### src/rtl/keystream_pack_buffer.sv
// Keystream byte buffer: packs PACK bytes little-endian per word into a DEPTH-entry circular FIFO.
// Build option: define KSBUF_ZERO_PAD_EN to zero the unkept lanes of partial words.
module keystream_pack_buffer #(
    parameter int unsigned DATA_SIZE = 8,
    parameter int unsigned PACK      = 4,
    parameter int unsigned DEPTH     = 80
) (
    input  logic                      clk,
    input  logic                      rst,
    input  logic                      in_valid,
    input  logic [DATA_SIZE-1:0]      in_data,
    input  logic                      in_last,
    output logic                      in_ready,
    output logic                      out_valid,
    output logic [DATA_SIZE*PACK-1:0] out_data,
    output logic [PACK-1:0]           out_keep,
    output logic                      out_last,
    input  logic                      out_ready,
    output logic                      full,
    output logic                      empty,
    output logic [$clog2(DEPTH+1)-1:0] level
);

    localparam int unsigned WordW = DATA_SIZE * PACK;
    localparam int unsigned PtrW  = (DEPTH > 1) ? $clog2(DEPTH) : 1;
    localparam int unsigned LvlW  = $clog2(DEPTH + 1);
    localparam int unsigned LaneW = (PACK > 1) ? $clog2(PACK) : 1;

    localparam logic [PtrW-1:0]  PtrMax  = PtrW'(DEPTH - 1);
    localparam logic [LaneW-1:0] LaneMax = LaneW'(PACK - 1);
    localparam logic [LvlW-1:0]  LvlFull = LvlW'(DEPTH);

    logic [WordW-1:0] mem_data [DEPTH];
    logic [PACK-1:0]  mem_keep [DEPTH];
    logic             mem_last [DEPTH];

    logic [PACK-1:0][DATA_SIZE-1:0] acc_q;
    logic [LaneW-1:0]               lane_q;
    logic [PtrW-1:0]                wr_ptr_q;
    logic [PtrW-1:0]                rd_ptr_q;
    logic [LvlW-1:0]                level_q;

    logic                           accept;
    logic                           push;
    logic                           pop;
    logic [PACK-1:0][DATA_SIZE-1:0] word;
    logic [PACK-1:0]                keep;

    // in_ready depends only on stored level, never on out_ready.
    assign full      = (level_q == LvlFull);
    assign empty     = (level_q == '0);
    assign in_ready  = !full;
    assign out_valid = !empty;
    assign level     = level_q;

    assign accept = in_valid && in_ready;
    assign push   = accept && (in_last || (lane_q == LaneMax));
    assign pop    = out_valid && out_ready;

    always_comb begin
        word = acc_q;
        keep = '0;
        for (int l = 0; l < PACK; l++) begin
            if (LaneW'(l) == lane_q) begin
                word[l] = in_data;
            end
`ifdef KSBUF_ZERO_PAD_EN
            else if (LaneW'(l) > lane_q) begin
                word[l] = '0;
            end
`endif
            keep[l] = (LaneW'(l) <= lane_q);
        end
    end

    always_ff @(posedge clk) begin
        if (rst) begin
            acc_q    <= '0;
            lane_q   <= '0;
            wr_ptr_q <= '0;
            rd_ptr_q <= '0;
            level_q  <= '0;
        end else begin
            if (accept) begin
                acc_q[lane_q] <= in_data;
                lane_q        <= push ? '0 : lane_q + 1'b1;
            end
            if (push) begin
                wr_ptr_q <= (wr_ptr_q == PtrMax) ? '0 : wr_ptr_q + 1'b1;
            end
            if (pop) begin
                rd_ptr_q <= (rd_ptr_q == PtrMax) ? '0 : rd_ptr_q + 1'b1;
            end
            unique case ({push, pop})
                2'b10:   level_q <= level_q + 1'b1;
                2'b01:   level_q <= level_q - 1'b1;
                default: level_q <= level_q;
            endcase
        end
    end

    // Storage is intentionally left uncleared by reset; level gates every read.
    always_ff @(posedge clk) begin
        if (push) begin
            mem_data[wr_ptr_q] <= word;
            mem_keep[wr_ptr_q] <= keep;
            mem_last[wr_ptr_q] <= in_last;
        end
    end

    assign out_data = out_valid ? mem_data[rd_ptr_q] : '0;
    assign out_keep = out_valid ? mem_keep[rd_ptr_q] : '0;
    assign out_last = out_valid && mem_last[rd_ptr_q];

endmodule

### config.mk
export PLATFORM = ihp-sg13g2
export DESIGN_NAME = keystream_pack_buffer
export DESIGN_NICKNAME = d
export VERILOG_FILES = /design/src/rtl/keystream_pack_buffer.sv
export SDC_FILE = /design/constraint.sdc
export NUM_CORES = 2
export LEC_CHECK = 0
export BUFFER_PORTS_ARGS = -buffer_cell sg13g2_buf_2
export CAP_MARGIN = 20
export CORE_UTILIZATION = 55
export CTS_BUF_LIST = sg13g2_buf_8
export DETAILED_ROUTE_END_ITERATION = 8
export PLACE_DENSITY = 0.74
export SLEW_MARGIN = 20
export SYNTH_ARGS = -nofsm -noshare
export SYNTH_HDL_FRONTEND = slang
export SYNTH_SLANG_ARGS = --single-unit
### constraint.sdc
create_clock -name clk -period 1.8 [get_ports clk]
set_input_delay 0.36 -clock clk [delete_from_list [all_inputs] [get_ports clk]]
set_output_delay 0.36 -clock clk [all_outputs]
set_load 0.02 [all_outputs]
## Word level (Yosys, flattened, before mapping)

Memory sizes are Yosys's and may differ from the RTL's. A register that Yosys moved wholly into a read port is not among the register bits.
Cells that the tools add are included.

| operators by class | value |
|---|---|
| add/sub/neg operators | 5 |
| order comparisons | 5 |
| eq/ne operators | 9 |
| multiplexer cells | 21 |
| reductions and logical operators | 11 |

Operators by type and width:

| kind | count |
|---|---|
| 7-bit 2-to-1 mux | 8 |
| 8-bit 2-to-1 mux | 5 |
| 32-bit bitwise mux | 1 |
| 32-bit 2-to-1 mux | 1 |
| 7-bit by 1-bit adder with 7-bit output (second input constant) | 3 |
| 7-bit equality test (second input constant) | 3 |
| 8-bit demux with 2-bit select | 1 |
| 7-bit one-hot mux with 2 select lines | 1 |
| 7-bit zero test | 1 |
| 7-bit by 1-bit subtractor with 7-bit output (second input constant) | 1 |
| 1-bit logical AND | 5 |
| 2-bit equality test (first input constant) | 2 |
| 2-bit equality test (second input constant) | 2 |
| 2-bit <= comparator (first input constant) | 2 |
| 4-bit 2-to-1 mux | 1 |
| 2-bit by 3-bit less-than comparator with 1-bit output (second input constant) | 1 |
| 2-bit by 1-bit adder with 2-bit output (second input constant) | 1 |
| 1-bit by 2-bit equality test with 1-bit output (first input constant) | 1 |
| 2-bit by 1-bit equality test with 1-bit output (second input constant) | 1 |
| 2-bit by 1-bit >= comparator with 1-bit output (second input constant) | 1 |
| 1-bit by 2-bit <= comparator with 1-bit output (first input constant) | 1 |
| 1-bit zero test | 2 |
| 2-bit zero test | 1 |
| 1-bit 2-to-1 mux | 2 |
| 3 further kinds | 3 |

| storage, ports and cells | value |
|---|---|
| register bits after elaboration | 55 |
| bits in writable memories | 2,880 |
| input bits | 13 |
| output and inout port bits | 48 |
| logic and storage cells | 62 |
| memories | 3 |

Memories:

| memory | words | width | read ports | clocked after Yosys merged registers in | wr ports | RTL line | RTL |
|---|---|---|---|---|---|---|---|
| mem_data | 80 | 32 | 1 | 1 | 1 | 33 | `logic [WordW-1:0] mem_data [DEPTH];` |
| mem_keep | 80 | 3 | 1 | 1 | 1 | 34 | `logic [PACK-1:0] mem_keep [DEPTH];` |
| mem_last | 80 | 1 | 1 | 1 | 1 | 35 | `logic mem_last [DEPTH];` |

## Depth between registers and ports, before layout

| logic depth | value |
|---|---|
| depth in word-level cells | 6 |
| gate-level depth with buffers | 14 |
| mapped depth without buffers | 6 |

## Worst setup path after synthesis

Ideal clock, no wire load.

| path | value |
|---|---|
| kind | flip-flop to output port |
| from | register with a tool-made name |
| to | output out_data[8] |
| arrival | 1.400 ns |
| required time | 1.440 ns |
| path slack | 0.040 ns |
| stages on the path, launching flop included | 10 |
| path buffers | 5 |
| cell sequence | dfrbpq_1 > buf_2 > buf_8 > buf_8 > buf_8 > buf_4 > mux4_1 > mux4_1 > nor3_1 > nor4_1 |

RTL lines:

| what | RTL line | RTL |
|---|---|---|
| to (decl) | 15 | `output logic [DATA_SIZE*PACK-1:0] out_data,` |

==> impl_metrics.csv <==
group,metric,value,unit
floorplanning,io_pins,61,
global_route,metal4_usage,0.982,%
placement,dp_hpwl,463,mm
synthesis,synth_xor_area_share,0.0970,%
synthesis,yosysSeqAreaShare,56.7,%
floorplanning,n_tap_cell,0,
power,switchingPower,28.4,mW
global_route,grt_pass1_wl,866,mm
layout,drive_above_1_share,18.0,%
synthesis,synth_mux_area_share,14.3,%
min_path,worstHoldEndpoint,"mem_last[52]$_DFFE_PP_",
clock_tree,clock_path_buffers,4,
layout,area_growth_syn_to_layout,26.2,%
synthesis,synth_compound_area_share,10.9,%
detailed_routing,wire_per_inst,36.3,um
global_route,grt_pass1_vias,104000,
min_path,hp-start,"in_last",
synthesis,ys_ff_latch,2942,
global_route,grt_busiest_layer,"Metal2",
clock_tree,clk_latency,0.57,ns
worst_setup_path,cp_max_fo,5,
power,power_frac_clock,23.8,%
power,p_comb_share,16.5,%
synthesis,synth_cell_types,39,
sta,tightestPinTransition,0.670,ns
detailed_routing,drc,0,
clock_tree,cts_tree,"done",
sta,finalSetupTns,-102.72,ns
floorplanning,rows,179,
clock_tree,cts_buffers,450,
worst_setup_path,r2r-start,"level[0]$_SDFFE_PP0P_",
synthesis,syn_inst,11700,
synthesis,ys.flop_type,"dfrbpq_1",
power,p_leak,11600,nW
detailed_routing,wl,613,mm
synthesis,synthDominantCellAreaShare,56.7,%
power,vdd_drop_max,0.0117,V
sta,fin_crit,3.02,ns
sta,drv_slew,0,
global_route,gr-usage-metal2,34.9,%
power,p_sw_share,18.8,%
global_route,antenna_found_initial,7,
min_path,hp-class,"input port to flip-flop",
detailed_routing,vias,106000,
placement,dp.cells,16200,
worst_setup_path,end_kind,"output port",
sta,rsz0062_at_grt,"yes",
power,fin_total_pwr,151,mW
worst_setup_path,r2r-end,"mem_data[1][18]$_DFFE_PP_",
detailed_routing,dr.pass1.iters,5,
power,p_int,123,mW
sta,hold_viol,0,
sta,finalCritPeriodShare,168,%
layout,final_nets,16900,
worst_setup_path,worstSetupPathType,"flip-flop to output port",
floorplanning,dieArea,0.511,mm^2
sta,relSlewSlack,73.3,%
power,p_per_area,471,mW/mm^2
worst_setup_path,critical_path_arrival,2.66,ns
status,status,"finished with violations",
synthesis,yosys_warnings,1,
layout,instances_no_fill,16900,
detailed_routing,drtIter0Drc,7509,
floorplanning,chipHeight,715,um
power,seqPwrFrac,59.7,%
status,violations,"max-fanout violations, negative setup slack",
sta,finalSetupViolations,1269,
synthesis,synth.cell_area,0.254,mm^2
placement,place_congestion,0.502,
global_route,grt_use_metal3,23.7,%
sta,drv_fanout,1,
synthesis,synth.largest_area_cell,"dfrbpq_1",
synthesis,yosys.area_share.simple,9.62,%
worst_setup_path,startpoint_type,"flip-flop",
floorplanning,die_x,715,um
clock_tree,cts_sinks,2942,
worst_setup_path,required,1.44,ns
min_path,whs_path_depth,3,
sta,timing.final.ws_setup,-1.22,ns
clock_tree,clkTransAtPathRegs,0.04,ns
synthesis,avgSynthCellArea,21.6,um^2
worst_setup_path,r2r_slack,-0.16,ns
floorplanning,coreArea,0.460,mm^2
global_route,track_usage,14.7,%
clock_tree,cts_root_buffer,"buf_8",
floorplanning,start_util,55.3,%
flow_run,maxCapViolCount,0,
synthesis,yosys-top-cells-count,"2942 x dfrbpq_1, 2425 x nor2_1, 2390 x a21oi_1, 786 x mux4_1, 530 x o21ai_1",
detailed_routing,viasPerCell,6.28,
synthesis,synth_most_common_cell,"dfrbpq_1",
global_route,grt_overflow,0,
detailed_routing,wirelength_metal2,307,mm
sta,whs,0.230,ns
synthesis,synth_area_leaders,"dfrbpq_1 57%, mux4_1 12%, a21oi_1 8.5%, nor2_1 6.9%, buf_8 4.3%",
clock_tree,htreeDepth,6,
worst_setup_path,r2r_cells,14,
global_route,grt_max_degree,17,
placement,port_buffers,60,
sta,worst_clock_skew,0.0335,ns
sta,fmax,0.331,GHz
detailed_routing,metal3WireLength,268,mm
detailed_routing,detail-route-antenna-nets,0,
detailed_routing,dr_wl_metal4,36.1,mm
synthesis,synth_comb_area_leader,"multiplexers",
[registers in the layout, summed over array words and instances (netlist names), named ones only]
name / count
mem_data: 2560
rd_ptr_q: 7
level: 7
lane_q: 2
mem_keep: 240
mem_last: 80
wr_ptr_q: 7
acc_q: 32
[placed cells by master (no fill, tap or decap), drive strengths merged]
cell / netlist / routed
buf: 1354 / 3531
tiehi: 1 / 2942
dfrbpq: 2942 / 2942
nor2: 2429 / 2429
a21oi: 2390 / 2390
mux4: 786 / 786
o21ai: 530 / 530
nand2: 527 / 527
mux2: 356 / 356
and2: 61 / 61
a22oi: 49 / 49
nand2b: 48 / 48
nor2b: 39 / 39
nor3: 36 / 36
nand3: 34 / 34
a221oi: 31 / 31
nand4: 30 / 30
nor4: 25 / 25
inv: 20 / 24
a21o: 14 / 14
or2: 11 / 11
xnor2: 10 / 10
dlygate4sd3: 0 / 10
xor2: 7 / 7
or4: 6 / 6
or3: 6 / 6
nand3b: 2 / 2
and3: 2 / 2
and4: 2 / 2
antennanp: 0 / 1
[layout make-up]
class / count / area (um^2)
multi-input cells: 7431 / 91200
tie cells: 2942 / 21400
clock inverters: 4 / 36.3
clock buffers: 465 / 11000
flip-flops and latches: 2942 / 144000
diodes: 1 / 5.44
fillers: 18700 / 139000
repair buffers: 3076 / 53200
inverters: 20 / 152
[critical path, stage by stage, from the launching register on]
cell	delay (ns)
dfrbpq_2	0.20
buf_8	0.09
buf_16	0.08
buf_16	0.08
buf_8	0.08
buf_16	0.07
mux4_1	0.22
mux2_1	0.11
nand2_1	0.05
o21ai_1	0.07
buf_2	0.15
a21oi_2	0.11
a221oi_1	0.54
buf_2	0.26
[logic make-up (layout without fill, tap and decap cells)]
kind of cell    Yosys count  count (layout)
simple gates           3258            3258
flops                  2942            2942
xor+xnor                 17              17
mux                    1142            1142
compound gates         3014            3014
buf+inv                1374            3565
other cells               1            2943
[power by group through the flow]
stage | clock (mW) | combinational, mW | sequential, mW
2_1_floorplan | 0 | 13.0 | 90.9
3_3_place_gp | 0 | 21.0 | 91.0
3_5_place_dp | 0 | 21.1 | 91.0
4_1_cts | 35.5 | 23.6 | 90.1
5_1_grt | 37.9 | 26.0 | 90.2
6_report | 36.0 | 25.0 | 90.2
[worst max-delay path by stage]
stage	start	endpoint	cells past startpoint
6_report	flip-flop	out_data[5]	13
5_1_grt	flip-flop	out_data[5]	13
4_1_cts	flip-flop	out_data[16]	12
3_5_place_dp	flip-flop	out_keep[1]	13
3_3_place_gp	flip-flop	out_keep[1]	13
2_1_floorplan	flip-flop	out_data[8]	9
[metal layers]
| metal | up-vias | part of all wire (%) |
|---|---|---|
| Metal3 | 3984 | 44 |
| Metal4 | 104 | 5.9 |
| Metal1 | 51600 | - |
| Metal5 | - | 0.38 |
| Metal2 | 50300 | 50 |
[through the flow]
| stage | utilization (%) | setup WS [ns] | instance area, um^2 |
|---|---|---|---|
| 4_1_cts | 68.9 | -1.35 | 317000 |
| 3_3_place_gp | 64.4 | -1.10 | 296000 |
| 3_5_place_dp | 64.4 | -1.08 | 296000 |
| 5_1_grt | 69.8 | -1.52 | 321000 |
| 2_1_floorplan | - | 0.0405 | 276000 |
| 6_report | 69.8 | -1.22 | 321000 |
[timing repair]
action                                   CTS  global route
pin swaps                                129           119
endpoints found under the setup margin  1275          2831
gates resized for setup                  998           442
hold buffers                              10             0
endpoints found under the hold margin     11             0
setup buffers                            166           114
Note: power is estimated with default switching activity, not from simulation.
